## config.mk

```make
export PLATFORM = asap7
export DESIGN_NAME = psram_ddr_ctrl_flat
export DESIGN_NICKNAME = d
export VERILOG_FILES = /design/src/rtl/psram_ddr_ctrl_if.sv /design/src/rtl/psram_ddr_ctrl.sv /design/src/flat_wrapper.sv
export SDC_FILE = /design/constraint.sdc
export NUM_CORES = 1
export LEC_CHECK = 0
export ABC_AREA = 1
export BUFFER_PORTS_ARGS = -buffer_cell BUFx2_ASAP7_75t_R
export CAP_MARGIN = 40
export CORE_UTILIZATION = 25
export CORNER = BC
export DETAILED_ROUTE_END_ITERATION = 8
export SLEW_MARGIN = 20
export SYNTH_ARGS = -nofsm -noshare
export SYNTH_HDL_FRONTEND = slang
export SYNTH_SLANG_ARGS = --single-unit
export TNS_END_PERCENT = 100
```

## constraint.sdc

```tcl
# times in ps, capacitances in fF
create_clock -name ram_clk -period 403 [get_ports ram_clk]
set_input_delay 0 -clock ram_clk [delete_from_list [all_inputs] [get_ports ram_clk]]
set_output_delay 0 -clock ram_clk [all_outputs]
set_load 1 [all_outputs]
```

## src/rtl/psram_ddr_ctrl_if.sv

```systemverilog
// psram_ddr_ctrl_if: user request port plus DDR PHY pins of the PSRAM controller.
// slave = controller side, master = user/PHY side.
interface psram_ddr_ctrl_if;
    logic        ram_en;
    logic        rw_ctrl;
    logic [31:0] addr_in;
    logic [31:0] ram_data_in;
    logic        init_cable_complete;
    logic        ctrl_idle;
    logic        psram_clk;
    logic        psram_ce;
    logic        dq_en;
    logic [15:0] dq_out_hi;
    logic [15:0] dq_out_lo;
    logic [15:0] dq_in_hi;
    logic [15:0] dq_in_lo;
    logic        dm_en;
    logic [1:0]  dm_out_hi;
    logic [1:0]  dm_out_lo;
    logic [1:0]  dm_in_hi;
    logic [1:0]  dm_in_lo;
    logic [31:0] ram_data_out;
    logic        ram_rd_valid;
    logic        ram_wr_valid;

    modport slave (
        input  ram_en, rw_ctrl, addr_in, ram_data_in, dq_in_hi, dq_in_lo, dm_in_hi, dm_in_lo,
        output init_cable_complete, ctrl_idle, psram_clk, psram_ce, dq_en, dq_out_hi,
               dq_out_lo, dm_en, dm_out_hi, dm_out_lo, ram_data_out, ram_rd_valid,
               ram_wr_valid
    );

    modport master (
        output ram_en, rw_ctrl, addr_in, ram_data_in, dq_in_hi, dq_in_lo, dm_in_hi, dm_in_lo,
        input  init_cable_complete, ctrl_idle, psram_clk, psram_ce, dq_en, dq_out_hi,
               dq_out_lo, dm_en, dm_out_hi, dm_out_lo, ram_data_out, ram_rd_valid,
               ram_wr_valid
    );
endinterface

```

## src/rtl/psram_ddr_ctrl.sv

```systemverilog
// psram_ddr_ctrl: command/timing engine for an x16 HyperBus-style DDR PSRAM.
// Power-up wait, CR0 write, then burst reads/writes; one 32-bit word per ram_clk.
// Optional macro PSRAM_RD_TIMEOUT_EN: abort a read after 64 cycles without an RWDS word.
module psram_ddr_ctrl #(
    parameter int    PSRAM_FRE = 200_000_000,
    parameter int    INIT_US   = 150,
    parameter int    LATENCY   = 7,
    parameter int    BIT_WIDTH = 16,
    parameter int    BURST_LEN = 16,
    parameter string WRAP_MODE = "Wrap",
    parameter string RW_METHOD = "Linear"
) (
    input logic             ram_clk,
    input logic             ram_rst,
    psram_ddr_ctrl_if.slave bus
);

    localparam int INIT_CYCLES = PSRAM_FRE / 1_000_000 * INIT_US;
    localparam int LAT_CYCLES  = 2 * LATENCY;

    localparam logic [3:0] LAT_CODE = (LATENCY == 3) ? 4'b1110 :
                                      (LATENCY == 4) ? 4'b1111 :
                                      (LATENCY == 5) ? 4'b0000 :
                                      (LATENCY == 6) ? 4'b0001 : 4'b0010;
    localparam logic [1:0] BURST_CODE = (BURST_LEN == 4)  ? 2'b10 :
                                        (BURST_LEN == 8)  ? 2'b11 :
                                        (BURST_LEN == 16) ? 2'b01 : 2'b00;
    localparam logic WRAP_BIT   = (WRAP_MODE == "Wrap");
    localparam logic LINEAR_BIT = (RW_METHOD == "Linear");

    localparam logic [15:0] CR0    = {1'b1, 3'b000, 4'b1111, LAT_CODE, 1'b1, WRAP_BIT, BURST_CODE};
    localparam logic [47:0] CFG_CA = 48'h6000_0001_0000;

    typedef enum logic [3:0] {
        INIT_WAIT, CFG_CA1, CFG_CA2, CFG_DATA, RECOVER, IDLE, CA1, CA2, LAT, WRITE, READ
    } state_t;

    state_t      state;
    logic [31:0] cnt;
    logic [5:0]  word_cnt;
    logic        is_write;
    logic [15:0] ca_lo;
    logic        ce_q, clk_en_q, dq_en_q, dm_en_q, idle_q, init_done_q, rd_valid_q;
    logic [15:0] dq_hi_q, dq_lo_q;
    logic [31:0] data_out_q;
`ifdef PSRAM_RD_TIMEOUT_EN
    logic [5:0]  to_cnt;
`endif

    logic [31:0] word_addr;
    logic [47:0] ca_next;
    logic        rd_word;
    logic        unused_sig;

    assign word_addr = {1'b0, bus.addr_in[31:1]};
    assign ca_next   = {~bus.rw_ctrl, 1'b0, LINEAR_BIT, word_addr[31:3], 13'd0, word_addr[2:0]};
    // RWDS high on the rising half and low on the falling half marks a valid word
    assign rd_word   = (bus.dm_in_hi == 2'b11) && (bus.dm_in_lo == 2'b00);
    assign unused_sig = bus.addr_in[0] ^ (BIT_WIDTH != 16);

    // Sequencer: state, counters and registered PHY/user outputs
    always_ff @(posedge ram_clk or posedge ram_rst) begin
        if (ram_rst) begin
            state       <= INIT_WAIT;
            cnt         <= '0;
            word_cnt    <= '0;
            is_write    <= 1'b0;
            ca_lo       <= '0;
            ce_q        <= 1'b1;
            clk_en_q    <= 1'b0;
            dq_en_q     <= 1'b0;
            dm_en_q     <= 1'b0;
            idle_q      <= 1'b0;
            init_done_q <= 1'b0;
            rd_valid_q  <= 1'b0;
            dq_hi_q     <= '0;
            dq_lo_q     <= '0;
            data_out_q  <= '0;
`ifdef PSRAM_RD_TIMEOUT_EN
            to_cnt      <= '0;
`endif
        end else begin
            rd_valid_q <= 1'b0;
            case (state)
                INIT_WAIT: begin
                    if (cnt == 32'(INIT_CYCLES - 1)) begin
                        cnt      <= '0;
                        state    <= CFG_CA1;
                        ce_q     <= 1'b0;
                        clk_en_q <= 1'b1;
                        dq_en_q  <= 1'b1;
                        dq_hi_q  <= CFG_CA[47:32];
                        dq_lo_q  <= CFG_CA[31:16];
                    end else begin
                        cnt <= cnt + 32'd1;
                    end
                end
                CFG_CA1: begin
                    state   <= CFG_CA2;
                    dq_hi_q <= CFG_CA[15:0];
                    dq_lo_q <= '0;
                end
                CFG_CA2: begin
                    state   <= CFG_DATA;
                    dq_hi_q <= CR0;
                    dq_lo_q <= '0;
                end
                CFG_DATA: begin
                    state <= RECOVER; cnt <= '0; ce_q <= 1'b1; clk_en_q <= 1'b0;
                    dq_en_q <= 1'b0; dm_en_q <= 1'b0; dq_hi_q <= '0; dq_lo_q <= '0;
                end
                RECOVER: begin
                    if (cnt == 32'd1) begin
                        cnt         <= '0;
                        state       <= IDLE;
                        idle_q      <= 1'b1;
                        init_done_q <= 1'b1;
                    end else begin
                        cnt <= cnt + 32'd1;
                    end
                end
                IDLE: begin
                    if (bus.ram_en) begin
                        state    <= CA1;
                        idle_q   <= 1'b0;
                        is_write <= bus.rw_ctrl;
                        ca_lo    <= ca_next[15:0];
                        ce_q     <= 1'b0;
                        clk_en_q <= 1'b1;
                        dq_en_q  <= 1'b1;
                        dq_hi_q  <= ca_next[47:32];
                        dq_lo_q  <= ca_next[31:16];
                    end
                end
                CA1: begin
                    state   <= CA2;
                    dq_hi_q <= ca_lo;
                    dq_lo_q <= '0;
                end
                CA2: begin
                    state   <= LAT;
                    cnt     <= '0;
                    dq_en_q <= 1'b0;
                    dq_hi_q <= '0;
                end
                LAT: begin
                    if (cnt == 32'(LAT_CYCLES - 1)) begin
                        cnt      <= '0;
                        word_cnt <= '0;
`ifdef PSRAM_RD_TIMEOUT_EN
                        to_cnt   <= '0;
`endif
                        if (is_write) begin
                            state   <= WRITE;
                            dq_en_q <= 1'b1;
                            dm_en_q <= 1'b1;
                        end else begin
                            state <= READ;
                        end
                    end else begin
                        cnt <= cnt + 32'd1;
                    end
                end
                WRITE: begin
                    if (word_cnt == 6'(BURST_LEN - 1)) begin
                        state <= RECOVER; cnt <= '0; ce_q <= 1'b1; clk_en_q <= 1'b0;
                        dq_en_q <= 1'b0; dm_en_q <= 1'b0; dq_hi_q <= '0; dq_lo_q <= '0;
                    end else begin
                        word_cnt <= word_cnt + 6'd1;
                    end
                end
                READ: begin
                    if (rd_word) begin
                        data_out_q <= {bus.dq_in_hi, bus.dq_in_lo};
                        rd_valid_q <= 1'b1;
`ifdef PSRAM_RD_TIMEOUT_EN
                        to_cnt     <= '0;
`endif
                        if (word_cnt == 6'(BURST_LEN - 1)) begin
                            state <= RECOVER; cnt <= '0; ce_q <= 1'b1; clk_en_q <= 1'b0;
                            dq_en_q <= 1'b0; dm_en_q <= 1'b0; dq_hi_q <= '0; dq_lo_q <= '0;
                        end else begin
                            word_cnt <= word_cnt + 6'd1;
                        end
                    end
`ifdef PSRAM_RD_TIMEOUT_EN
                    else if (to_cnt == 6'd63) begin
                        state <= RECOVER; cnt <= '0; ce_q <= 1'b1; clk_en_q <= 1'b0;
                        dq_en_q <= 1'b0; dm_en_q <= 1'b0; dq_hi_q <= '0; dq_lo_q <= '0;
                    end else begin
                        to_cnt <= to_cnt + 6'd1;
                    end
`else
                    // without the timeout a stalled device holds READ indefinitely
`endif
                end
                default: state <= INIT_WAIT;
            endcase
        end
    end

    // Write data bypasses the registers so the word is on DQ in the cycle it is consumed
    assign bus.ram_wr_valid        = (state == WRITE);
    assign bus.dq_out_hi           = (state == WRITE) ? bus.ram_data_in[31:16] : dq_hi_q;
    assign bus.dq_out_lo           = (state == WRITE) ? bus.ram_data_in[15:0] : dq_lo_q;
    assign bus.dm_out_hi           = 2'b00;
    assign bus.dm_out_lo           = 2'b00;
    assign bus.psram_ce            = ce_q;
    assign bus.psram_clk           = clk_en_q;
    assign bus.dq_en               = dq_en_q;
    assign bus.dm_en               = dm_en_q;
    assign bus.ctrl_idle           = idle_q;
    assign bus.init_cable_complete = init_done_q;
    assign bus.ram_rd_valid        = rd_valid_q;
    assign bus.ram_data_out        = data_out_q;

endmodule

```

## src/flat_wrapper.sv

```systemverilog
// flat-port wrapper written by rule: the top's interface ports become plain ports
module psram_ddr_ctrl_flat 
#(
    parameter int    PSRAM_FRE = 200_000_000,
    parameter int    INIT_US   = 150,
    parameter int    LATENCY   = 7,
    parameter int    BIT_WIDTH = 16,
    parameter int    BURST_LEN = 16,
    parameter string WRAP_MODE = "    ",
    parameter string RW_METHOD = "      "
)
  (ram_clk, ram_rst, bus_ram_en, bus_rw_ctrl, bus_addr_in, bus_ram_data_in, bus_dq_in_hi, bus_dq_in_lo, bus_dm_in_hi, bus_dm_in_lo, bus_init_cable_complete, bus_ctrl_idle, bus_psram_clk, bus_psram_ce, bus_dq_en, bus_dq_out_hi, bus_dq_out_lo, bus_dm_en, bus_dm_out_hi, bus_dm_out_lo, bus_ram_data_out, bus_ram_rd_valid, bus_ram_wr_valid);
  psram_ddr_ctrl_if bus_i ();
  input logic ram_clk;
  input logic ram_rst;
  input wire logic [$bits(bus_i.ram_en)-1:0] bus_ram_en;
  input wire logic [$bits(bus_i.rw_ctrl)-1:0] bus_rw_ctrl;
  input wire logic [$bits(bus_i.addr_in)-1:0] bus_addr_in;
  input wire logic [$bits(bus_i.ram_data_in)-1:0] bus_ram_data_in;
  input wire logic [$bits(bus_i.dq_in_hi)-1:0] bus_dq_in_hi;
  input wire logic [$bits(bus_i.dq_in_lo)-1:0] bus_dq_in_lo;
  input wire logic [$bits(bus_i.dm_in_hi)-1:0] bus_dm_in_hi;
  input wire logic [$bits(bus_i.dm_in_lo)-1:0] bus_dm_in_lo;
  output wire logic [$bits(bus_i.init_cable_complete)-1:0] bus_init_cable_complete;
  output wire logic [$bits(bus_i.ctrl_idle)-1:0] bus_ctrl_idle;
  output wire logic [$bits(bus_i.psram_clk)-1:0] bus_psram_clk;
  output wire logic [$bits(bus_i.psram_ce)-1:0] bus_psram_ce;
  output wire logic [$bits(bus_i.dq_en)-1:0] bus_dq_en;
  output wire logic [$bits(bus_i.dq_out_hi)-1:0] bus_dq_out_hi;
  output wire logic [$bits(bus_i.dq_out_lo)-1:0] bus_dq_out_lo;
  output wire logic [$bits(bus_i.dm_en)-1:0] bus_dm_en;
  output wire logic [$bits(bus_i.dm_out_hi)-1:0] bus_dm_out_hi;
  output wire logic [$bits(bus_i.dm_out_lo)-1:0] bus_dm_out_lo;
  output wire logic [$bits(bus_i.ram_data_out)-1:0] bus_ram_data_out;
  output wire logic [$bits(bus_i.ram_rd_valid)-1:0] bus_ram_rd_valid;
  output wire logic [$bits(bus_i.ram_wr_valid)-1:0] bus_ram_wr_valid;
  assign bus_i.ram_en = bus_ram_en;
  assign bus_i.rw_ctrl = bus_rw_ctrl;
  assign bus_i.addr_in = bus_addr_in;
  assign bus_i.ram_data_in = bus_ram_data_in;
  assign bus_i.dq_in_hi = bus_dq_in_hi;
  assign bus_i.dq_in_lo = bus_dq_in_lo;
  assign bus_i.dm_in_hi = bus_dm_in_hi;
  assign bus_i.dm_in_lo = bus_dm_in_lo;
  assign bus_init_cable_complete = bus_i.init_cable_complete;
  assign bus_ctrl_idle = bus_i.ctrl_idle;
  assign bus_psram_clk = bus_i.psram_clk;
  assign bus_psram_ce = bus_i.psram_ce;
  assign bus_dq_en = bus_i.dq_en;
  assign bus_dq_out_hi = bus_i.dq_out_hi;
  assign bus_dq_out_lo = bus_i.dq_out_lo;
  assign bus_dm_en = bus_i.dm_en;
  assign bus_dm_out_hi = bus_i.dm_out_hi;
  assign bus_dm_out_lo = bus_i.dm_out_lo;
  assign bus_ram_data_out = bus_i.ram_data_out;
  assign bus_ram_rd_valid = bus_i.ram_rd_valid;
  assign bus_ram_wr_valid = bus_i.ram_wr_valid;
  psram_ddr_ctrl #(.PSRAM_FRE(PSRAM_FRE), .INIT_US(INIT_US), .LATENCY(LATENCY), .BIT_WIDTH(BIT_WIDTH), .BURST_LEN(BURST_LEN), .WRAP_MODE(WRAP_MODE), .RW_METHOD(RW_METHOD)) u_core (.ram_clk(ram_clk), .ram_rst(ram_rst), .bus(bus_i));
endmodule
```

# --- Word level (Yosys, flattened, before mapping) ---
# Cells that the tools add are included.
word_totals:
  register_bits: 117
  output_inout_bits: 76
  wordCells: 117
classes:
  add_sub_neg: 2
  n_eq_ne: 21
  n_mux: 52
  n_bitwise: 1
  reduce_logical: 26
op_table:
  columns: ["cell", "n"]
  rows:
  - ["case mux 32 bit (6 select lines)", 1]
  - ["2-to-1 mux 16 bit", 10]
  - ["2-to-1 mux 32 bit", 5]
  - ["case mux 16 bit (7 select lines)", 1]
  - ["case mux 16 bit (5 select lines)", 1]
  - ["case mux 4 bit (11 select lines)", 1]
  - ["adder 32 x 1 -> 32 bit (second input constant)", 1]
  - ["== test 32 x 1 -> 1 bit (second input constant)", 1]
  - ["== test 32 x 15 -> 1 bit (second input constant)", 1]
  - ["== test 32 x 4 -> 1 bit (second input constant)", 1]
  - ["2-to-1 mux 4 bit", 6]
  - ["2-to-1 mux 6 bit", 3]
  - ["case mux 6 bit (3 select lines)", 1]
  - ["2-to-1 mux 1 bit", 17]
  - ["== test 4 x 3 -> 1 bit (second input constant)", 4]
  - ["AND reduction 4 bit", 4]
  - ["== test 4 bit (second input constant)", 3]
  - ["nonzero test 6 bit", 2]
  - ["inequality test 2 x 1 -> 1 bit (second input constant)", 5]
  - ["case mux 1 bit (5 select lines)", 2]
  - ["nonzero test 5 bit", 2]
  - ["== test 4 x 2 -> 1 bit (second input constant)", 2]
  - ["AND reduction 2 bit", 4]
  - ["nonzero test 7 bit", 1]
  - ["other kinds (22)", 23]

# --- Depth between registers and ports, before layout ---
# Gate-level depths: netlist of run 1.
logic_depth:
  ltp_word: 4
  mapped_depth: 11

# --- Worst setup path before layout of run 1 ---
# Ideal clock, no wire load.
synth_path:
  kind: "register to register"
  from: "register u_core.state[2]"
  to: "register u_core.dq_lo_q[4]"
  setup_ps: 15.0
  t_arrival_ps: 214.4
  required_time_ps: 388.0
  slack_ps: 173.7
  path_stages_with_launch: 11
  cell_sequence: "DFFASRHQNx1 -> INVx3 -> NOR2x2 -> NAND3x2 -> NOR2x2 -> NOR2x2 -> INVx2 -> NAND3x2 -> BUFx6f -> OAI21x1 -> NAND2x1"
synth_between:
  elab_chain_cells: 4
  elab_cells_between_ends: 15
  cone_classes: "10 x eq/ne; 1 x mux; 4 x reduce/logical"
synth_lines:
  columns: ["item", "line_no", "rtl"]
  rows:
  - ["from (decl)", "psram_ddr_ctrl.sv:38", "state_t state;"]
  - ["from (signal assigned)", "psram_ddr_ctrl.sv:64", "state <= INIT_WAIT;"]
  - ["from (signal assigned)", "psram_ddr_ctrl.sv:88", "state <= CFG_CA1;"]
  - ["from (signal assigned)", "psram_ddr_ctrl.sv:99", "state <= CFG_CA2;"]
  - ["== test 4 x 1 -> 1 bit, or another cell as far along", "psram_ddr_ctrl.sv:84", "case (state)"]
  - ["OR reduction 4 bit (no line)", null, null]
  - ["nonzero test 5 bit (no line)", null, null]
  - ["AND reduction 4 bit (no line)", null, null]
  - ["to (signal assigned)", "psram_ddr_ctrl.sv:93", "dq_lo_q <= CFG_CA[31:16];"]
  - ["to (signal assigned)", "psram_ddr_ctrl.sv:132", "dq_lo_q <= ca_next[31:16];"]
  - ["to (decl)", "psram_ddr_ctrl.sv:44", "logic [15:0] dq_hi_q, dq_lo_q;"]
# Several ways; a longest one is shown, not always the timed one.
# A chain may end at the register's enable or synchronous reset.

# --- Final worst setup path of run 1 ---
layout_path:
  from: "register u_core.state[1]"
  to: "output bus_dq_out_lo[3]"
layout_between:
  elab_chain_cells: 2
layout_lines:
  columns: ["item", "line_no", "rtl"]
  rows:
  - ["== test 4 bit", "psram_ddr_ctrl.sv:205", "assign bus.dq_out_lo = (state == WRITE) ? bus.ram_data_in[15:0] : dq_lo_q;"]
  - ["2-to-1 mux 16 bit", "psram_ddr_ctrl.sv:205", null]
  - ["to (decl)", "flat_wrapper.sv:30", "output wire logic [$bits(bus_i.dq_out_lo)-1:0] bus_dq_out_lo;"]
# Every way passes these cells.

==> impl_metrics.toml, run 1 <==
[grt]
grt_max_degree = 51
grt-ovfl-total = 0
grt_pass1_vias = 9138
grt_use_total_pct = 6.17
grt_pass1_wl_mm = 4.47

[placement]
placed_cell_area_um2 = 133
numPortBuffers = 174
hpwl_mm = 1.85
gp_congestion = 0.529
placed_cells = 1269

[clocking]
cts_made_buffers = 17
cts_tree = "built"
cts_resized = 0
h-tree-depth = 4
clock_path_buffers = 2
clk_latency_ps = 61
clkSlewWorstSetupHoldPaths_ps = 9
postCtsSetupRepairBufs = 0
clockRootBuffer = "BUFx8"
cts_hold_buf = 262
cts.sinks = 115

[synthesis]
synthFlopType = "DFFASRHQNx1"
ys_types = 37
netlist_area_um2 = 116
synth_top_cell_area_share_pct = 37.7
yosysSeqAreaShare_pct = 37.7
yosys_warnings = 1
synth-seq-cells = 115
synth.area.top_cells = "DFFASRHQNx1, NOR2x1, NAND2x1"
yosys-top-cells-count = "NOR2x1, DFFASRHQNx1, NAND2x1, INVx1, AO21x1"
synthCells = 866
syn_area_per_cell_um2 = 0.133
yosysMostFrequentCell = "NOR2x1"
yosys.area.top_type = "DFFASRHQNx1"
async_flop_share_pct = 100

[routing]
drt-vias-per-instance = 5.95
ant_nets = 0
wl_per_cell_um = 1.77
drc_errors = 0
vias = 9348
dr.pass1.iters = 4
dr.first_iter.drc_count = 131
drt-total-wl_mm = 2.77

[power]
power_switching_w = 0.000439
p_int_w = 0.00103
clock_power_share_pct = 49.3
p_comb_share_pct = 20.8
p_seq_share_pct = 29.9
power.total_w = 0.00147
p_leak_nw = 97.2
p_sw_share_pct = 29.8
power_density_nw_per_um2 = 9160
max-vdd-ir-drop_uv = 4770

[die]
start_util_pct = 25.3
io_pins = 180
die-area_um2 = 552
fp.dieW_um = 23.5
die_h_um = 23.5
rows = 79
core-area_um2 = 457

[cells_and_area]
area_growth_pct = 39.0
instances_no_fill = 1570
fin_util_pct = 35.1
nets = 1504
design_area_um2 = 161
diodes = 0
layout-drive-gt1-share_pct = 40.8

[critical_path]
worst-path-buf-inv = 3
worstSetupStartpointType = "register"
path_max_fanout = 23
cpMostUsedCell = "INVx1"
critPathMaxStageDelay_ps = 64
worstPathCellList = "INVx1 > NOR2x1 > AND2x2 > INVx1 > AO21x1 > BUFx2"
r2r_slack_ps = 87
critPathTopFamily = "buffers and inverters"
cp_slowest_cell = "INVx1"
crit_arrival_ps = 362
worstSetupPathType = "reg2out"
cp-end-kind = "primary output"
critPathRequiredTime_ps = 403

[status]
outcome = "finished clean"

[timing]
finClkSkew_ps = 5.95
tns_ps = 0
max_freq_mhz = 2770
period_share_pct = 89.7
tightest_slew_ps = 129
report.final.setup_viol = 0
rsz0062_at_grt = "false"
fin_crit_ps = 362
maxSlewViolCount = 0
final_hold_viol_count = 0
max_slew_margin_pct = 59.8

[flow_run]
cap_violations = 0

[hold_path]
hp-class = "in2reg"
-- placed cells by master, fill, tap and decap left out, drive strengths merged, types with 22 or more instances in the layout --
master and instances:
DFFASRHQN 115, NAND3 33, BUF 479, AO21 85, TIEHI 115, NOR2 126
OAI22 22, INV 119, AND3 55, XOR2 22, NAND2 124, OAI21 53
-- routing by layer --
layer | GRT usage [%] | wire [um] | vias up
M2 | 13.3 | 1060 | 5136
M3 | 12.9 | 1390 | 406
M6 | 0 | 0 | 0
M7 | 0 | 0 | -
M5 | 2.24 | 119 | 0
M4 | 1.58 | 197 | 108
M1 | - | - | 3698
-- power groups by stage --
stage,combinational (W),clock [W],sequential [W]
floorplan,0.000272,0,0.000414
global placement,0.000262,0,0.000445
detailed placement,0.000264,0,0.000445
CTS,0.000305,0.000735,0.000440
global route,0.000323,0.000749,0.000443
finish,0.000306,0.000726,0.000439
-- final timing paths --
kind | from | depth (start not counted) | to
max | u_core.state[1] | 6 | bus_dq_out_lo[3]
min | bus_dq_in_lo[14] | 6 | u_core.bus.ram_data_out[14]
max reg2reg | u_core.state[3] | 9 | u_core.dq_hi_q[7]
min reg2reg | u_core.dq_hi_q[9] | 1 | u_core.dq_hi_q[9]
max in group asynchronous | ram_rst | 8 | u_core.cnt[5]
min in group asynchronous | ram_rst | 7 | u_core.bus.psram_ce
-- final cells by class --
class / instances / area, um2
Clock buffer: 26 / 7.12
Fill cell: 2083 / 297
Sequential cell: 115 / 43.6
Multi-Input combinational cell: 580 / 61.1
Timing Repair Buffer: 453 / 33.4
Tie cell: 119 / 5.21
Clock inverter: 5 / 0.408
Tap cell: 158 / 4.61
Inverter: 114 / 5.16
-- per-stage QoR --
step | worst slack, ps | hold WS [ps]
floorplan | 103 | 2.92
global placement | 97.8 | 14.9
detailed placement | 97.0 | 15.0
CTS | 38.0 | -13.7
global route | 23.6 | 0.450
finish | 41.4 | 1.01
-- registers in the layout, indices dropped and copies added (netlist names) --
signal	cells
u_core.cnt	32
u_core.bus.psram_ce	1
u_core.is_write	1
u_core.bus.dm_en	1
u_core.bus.ram_data_out	32
u_core.bus.init_cable_complete	1
u_core.bus.ctrl_idle	1
u_core.dq_hi_q	14
u_core.ca_lo	3
u_core.state	4
u_core.bus.ram_rd_valid	1
u_core.bus.dq_en	1
u_core.dq_lo_q	16
u_core.bus.psram_clk	1
u_core.word_cnt	6
-- worst reg2reg max path: cells and delay by family, from the launching register on --
family | cells | stage delay (ps)
buffers and inverters | 2 | 39
flip-flops | 1 | 62
AND/OR/NAND/NOR | 6 | 193
AO/OA/AOI/OAI | 1 | 8
-- kinds of logic (layout without fill, tap and decap cells) --
kind of cell / Yosys count / after routing / share of synthesized area, %
other cells: 2 / 119 / 0.0757
xor+xnor: 30 / 30 / 4.16
buf+inv: 169 / 598 / 9.29
compound gates: 180 / 180 / 16.6
simple gates: 370 / 370 / 32.1
flops: 115 / 115 / 37.7
Power figures use the tool's default switching activity.
==> run 2, diff against run 1 <==
--- a/config.mk
+++ b/config.mk
@@ -8,9 +8,12 @@
 export ABC_AREA = 1
 export BUFFER_PORTS_ARGS = -buffer_cell BUFx2_ASAP7_75t_R
 export CAP_MARGIN = 40
+export CORE_ASPECT_RATIO = 0.8
 export CORE_UTILIZATION = 25
 export CORNER = BC
 export DETAILED_ROUTE_END_ITERATION = 8
+export PLACE_DENSITY = 0.48
+export SETUP_SLACK_MARGIN = 40.0
 export SLEW_MARGIN = 20
 export SYNTH_ARGS = -nofsm -noshare
 export SYNTH_HDL_FRONTEND = slang
==> run 2 against run 1 <==
Clock skew down 0.25 ps. Utilization up 0.31 points. Combinational power up 2%. Die area about the same. Register-to-register slack worse by 4 ps. Highest routed layer unchanged.
==> impl_metrics.toml, run 2 (synthesis gave the netlist of run 1 again) <==
[hold_path]
hold_depth = 7
hp-class = "in2reg"

[cells_and_area]
fin_util_pct = 35.4
nFillCells = 2187
layout-drive-gt1-share_pct = 40.9
nets = 1506
area_growth_pct = 39.0
multiInputGateArea_um2 = 61.1
layout_common_cells = "BUFx2, NOR2x1, DFFASRHQNx1, TIEHIx1, NAND2x1"
diodes = 0
final_common_cell = "BUFx2"
seqCellArea_um2 = 43.6
instances_no_fill = 1555

[critical_path]
worstRegToRegCells = 10
worstSetupStartpointType = "register"
worstSetupPathType = "reg2out"
critPathRequiredTime_ps = 403
cp-end-kind = "primary output"
crit_arrival_ps = 335
path_max_fanout = 26

[die]
start_util_pct = 25.5
fp.dieW_um = 26.0
rows = 70
core-area_um2 = 453
die_h_um = 21.2
die-area_um2 = 553
io_pins = 180

[grt]
grt_max_degree = 66
grt-ovfl-total = 0
grt_use_total_pct = 6.29
grtUsagem2_pct = 15.7
grt_pass1_vias = 8802
grt.busiest_layer = "M2"
use_m3_pct = 11.4
grt_use_m4_pct = 2.03
grt_pass1_wl_mm = 4.50

[timing]
tightest_slew_ps = 138
max_freq_mhz = 2980
max_slew_margin_pct = 56.8
period_share_pct = 83.2
maxSlewViolCount = 0
finClkSkew_ps = 5.70
tns_ps = 0
rsz0062_at_grt = "false"
fin_crit_ps = 335
final_hold_viol_count = 0
timing.final.ws_setup_ps = 67.7
report.final.setup_viol = 0

[routing]
drc_errors = 0
dr.pass1.iters = 4
vias = 9378
wl_per_cell_um = 1.84
dr.first_iter.drc_count = 234
drt-total-wl_mm = 2.86
drt-vias-per-instance = 6.03
ant_nets = 0

[power]
p_comb_share_pct = 21.6
p_sw_share_pct = 32.7
power.total_w = 0.00144
p_leak_nw = 97.6
p_int_w = 0.000969
power_density_nw_per_um2 = 8970
power_switching_w = 0.000471
clock_power_share_pct = 47.9
p_seq_share_pct = 30.5
max-vdd-ir-drop_uv = 4780

[clocking]
cts_made_buffers = 17
clock_path_buffers = 2
clockRootBuffer = "BUFx8"
h-tree-depth = 4
cts_tree = "built"
clkSlewWorstSetupHoldPaths_ps = 11
cts.sinks = 115
cts_resized = 0
clk_latency_ps = 61

[placement]
placed_cells = 1255
gp_congestion = 0.546
dp_slack_ps = 104
numPortBuffers = 174
hpwl_mm = 1.98

[flow_run]
cap_violations = 0

[status]
outcome = "finished clean"
[run 2: cell count changes in the layout (fill, tap and decap cells not counted), sizes merged]
cell     before  now
INV         119  125
CKINVDC       0    1
BUF         479  475
[run 2: final cells by class]
class                           count  share of cell area [%]
Multi-Input combinational cell    580                    38.1
Tap cell                          140                    2.54
Tie cell                          119                    3.24
Sequential cell                   115                    27.1
Clock inverter                     12                   0.826
Clock buffer                       20                    3.70
Inverter                          114                    3.21
Timing Repair Buffer              455                    21.2
[run 2: final timing paths]
path | start | to | slack (ps)
max | u_core.state[2] | bus_dq_out_hi[7] | 68
min | bus_addr_in[27] | u_core.dq_hi_q[7] | 2
max reg2reg | u_core.state[2] | u_core.dq_hi_q[4] | 83
min reg2reg | u_core.bus.init_cable_complete | u_core.bus.init_cable_complete | 38
max in group asynchronous | ram_rst | u_core.dq_hi_q[2] | 308
min in group asynchronous | ram_rst | u_core.cnt[16] | 13
[run 2: metrics by stage]
step	hold WS (ps)	area, um2
2_1_floorplan	2.92	121
3_3_place_gp	14.9	133
3_5_place_dp	9.74	134
4_1_cts	-12.6	160
5_1_grt	0.618	161
6_report	2.11	161
[run 2: critical path, stage by stage, from the launching register on]
cell and delay, ps:
DFFASRHQNx1 57, INVx3 15, NOR2x2 36, AND2x2 53, INVx1 60, AO21x1 29, BUFx2 15
[run 2: power groups by stage]
stage | Combinational (W) | Clock [W] | Sequential (W)
6_report | 0.000311 | 0.000689 | 0.000439
5_1_grt | 0.000327 | 0.000716 | 0.000443
4_1_cts | 0.000310 | 0.000699 | 0.000440
3_5_place_dp | 0.000269 | 0 | 0.000446
3_3_place_gp | 0.000265 | 0 | 0.000446
2_1_floorplan | 0.000272 | 0 | 0.000414
[run 2: metal layers]
metal / share of wire (%) / up-vias / wire (um)
M5: 3.5 / 0 / 101
M2: 44 / 5139 / 1270
M7: 0 / - / 0
M4: 7.5 / 121 / 215
M3: 44 / 415 / 1270
M1: - / 3703 / -
M6: 0 / 0 / 0
[run 2: repair_timing]
action,4_1_cts,5_1_grt
setup buffers,0,0
hold endpoints to repair,152,8
hold buffers,259,9
==> run 3, diff against run 2 <==
--- a/config.mk
+++ b/config.mk
@@ -12,7 +12,7 @@
 export CORE_UTILIZATION = 25
 export CORNER = BC
 export DETAILED_ROUTE_END_ITERATION = 8
-export PLACE_DENSITY = 0.48
+export PLACE_DENSITY = 0.5
 export SETUP_SLACK_MARGIN = 40.0
 export SLEW_MARGIN = 20
 export SYNTH_ARGS = -nofsm -noshare
==> constraint.sdc (replaced) <==
# times in ps, capacitances in fF
create_clock -name ram_clk -period 300 [get_ports ram_clk]
set_input_delay 0 -clock ram_clk [delete_from_list [all_inputs] [get_ports ram_clk]]
set_output_delay 0 -clock ram_clk [all_outputs]
set_load 1 [all_outputs]
==> run 3 against run 2 <==
Flip-flop and latch count unchanged. Clock skew increased by 0.34 ps. Via count increased by 4.1%. Wire length increased by 1.5%. Sequential share of layout area decreased by 0.72 points. Die area unchanged. Clock-buffer cell count increased by 7. Sequential power increased by 30%. Largest power group unchanged.
==> impl_metrics.toml, run 3 (synthesis gave the netlist of run 1 again) <==
[cells_and_area]
nets = 1552
final_common_cell = "BUFx2"
diodes = 0
area_growth_pct = 42.8
layout_common_cells = "BUFx2, NOR2x1, DFFASRHQNx1, TIEHIx1, NAND2x1"
seqCellArea_um2 = 43.6
multiInputGateArea_um2 = 61.3
nFillCells = 2176
layout-drive-gt1-share_pct = 43.1

[routing]
dr.first_iter.drc_count = 183
wl_per_cell_um = 1.82
wl_m3_mm = 1.31
wl_m4_um = 251
drt-vias-per-instance = 6.10
wl_m2_mm = 1.24
vias = 9766
drc_errors = 0
dr.pass1.iters = 4
drt-total-wl_mm = 2.91
top_layer_used = "M5"
ant_nets = 0

[critical_path]
worstSetupPathType = "reg2out"
critPathRequiredTime_ps = 300
crit_arrival_ps = 253
cp-end-kind = "primary output"
path_max_fanout = 23
worstSetupStartpointType = "register"

[power]
clock_power_share_pct = 47.5
p_sw_share_pct = 30.3
p_seq_share_pct = 28.3
max-vdd-ir-drop_uv = 6120
power_switching_w = 0.000609
p_leak_nw = 105
power_density_nw_per_um2 = 12200
p_int_w = 0.00140
p_comb_share_pct = 24.2
power.total_w = 0.00201

[die]
core-area_um2 = 453
die_h_um = 21.2
start_util_pct = 25.5
io_pins = 180
die-area_um2 = 553
rows = 70
fp.dieW_um = 26.0

[clocking]
clkSlewWorstSetupHoldPaths_ps = 9
h-tree-depth = 4
cts_made_buffers = 17
clockRootBuffer = "BUFx8"
cts_tree = "built"
cts.sinks = 115
clock_path_buffers = 2
clk_latency_ps = 62

[timing]
max_slew_margin_pct = 67.2
tns_ps = 0
max_freq_mhz = 3950
report.final.setup_viol = 0
final_hold_viol_count = 0
fin_crit_ps = 253
tightest_slew_ps = 105
finClkSkew_ps = 6.04
period_share_pct = 84.4
maxSlewViolCount = 0
rsz0062_at_grt = "false"

[placement]
numPortBuffers = 174
hpwl_mm = 1.94
gp_congestion = 0.547

[flow_run]
cap_violations = 0

[grt]
grt_pass1_wl_mm = 4.57
grt_max_degree = 50
grt-ovfl-total = 0
grt_use_total_pct = 6.34
grt_pass1_vias = 9054

[hold_path]
hp-class = "in2reg"

[status]
outcome = "finished clean"
==> run 3: cell types whose count changed in the layout (fill, tap and decap cells not counted), sizes merged <==
cell     before  now
CKINVDC       1    0
INV         125  119
BUF         475  528
==> run 3: worst paths after layout <==
path	start	end	slack [ps]	depth (start not counted)
setup reg to reg	u_core.state[0]	u_core.dq_hi_q[4]	47	12
hold / removal	bus_dq_in_hi[0]	u_core.bus.ram_data_out[16]	2	6
setup / recovery	u_core.state[3]	bus_dq_out_hi[9]	47	8
hold reg to reg	u_core.bus.init_cable_complete	u_core.bus.init_cable_complete	38	1
min in group asynchronous	ram_rst	u_core.bus.psram_ce	7	7
max in group asynchronous	ram_rst	u_core.dq_lo_q[15]	235	8
==> run 3: power groups by stage <==
| stage | clock network [W] | logic (W) | registers [W] |
|---|---|---|---|
| floorplan | 0 | 0.000365 | 0.000554 |
| global placement | 0 | 0.000355 | 0.000598 |
| detailed placement | 0 | 0.000356 | 0.000598 |
| CTS | 0.000972 | 0.000420 | 0.000586 |
| global route | 0.000989 | 0.000514 | 0.000575 |
| finish | 0.000955 | 0.000487 | 0.000570 |
==> run 3: cell type report <==
cell class | instances | area share [%]
multi-input combinational | 580 | 37.2
sequential | 115 | 26.4
timing repair buffer | 501 | 23.2
clock buffer | 27 | 4.17
inverter | 114 | 3.16
tie | 119 | 3.16
tap | 140 | 2.48
clock inverter | 5 | 0.265
==> run 3: routing by layer <==
layer	global-route usage [%]	up-vias
M1	-	3795
M2	15.5	5360
M3	11.6	497
M4	2.36	114
M5	1.72	0
M6	0	0
M7	0	-
==> run 3: metrics by stage <==
stage | cell area, um2 | instances | setup slack [ps] | hold slack (ps) | util (%)
finish | 165 | 1601 | 46.7 | 1.81 | 36.4
global route | 165 | 1601 | 39.6 | 1.35 | 36.4
CTS | 161 | 1559 | 40.6 | -12.5 | 35.5
detailed placement | 134 | 1261 | 36.7 | 15.0 | 29.5
global placement | 134 | 1261 | 36.9 | 14.9 | 29.5
floorplan | 121 | 983 | 70.7 | 2.92 | -
==> run 3: what timing repair did <==
action                                  CTS  global route
gates resized for setup                   7             5
hold buffers                            261             7
endpoints found under the setup margin   63            60
pin swaps                                 0             4
endpoints found under the hold margin    91             7
setup buffers                             5            35
==> run 3: critical path, cell delays in order (launching register included) <==
cell and delay (ps):
DFFASRHQNx1 42, BUFx3 22, NOR2x2 15, BUFx12f 18, AND2x2 20, BUFx6f 17, NOR2x1 15, AO21x1 17
BUFx2 14
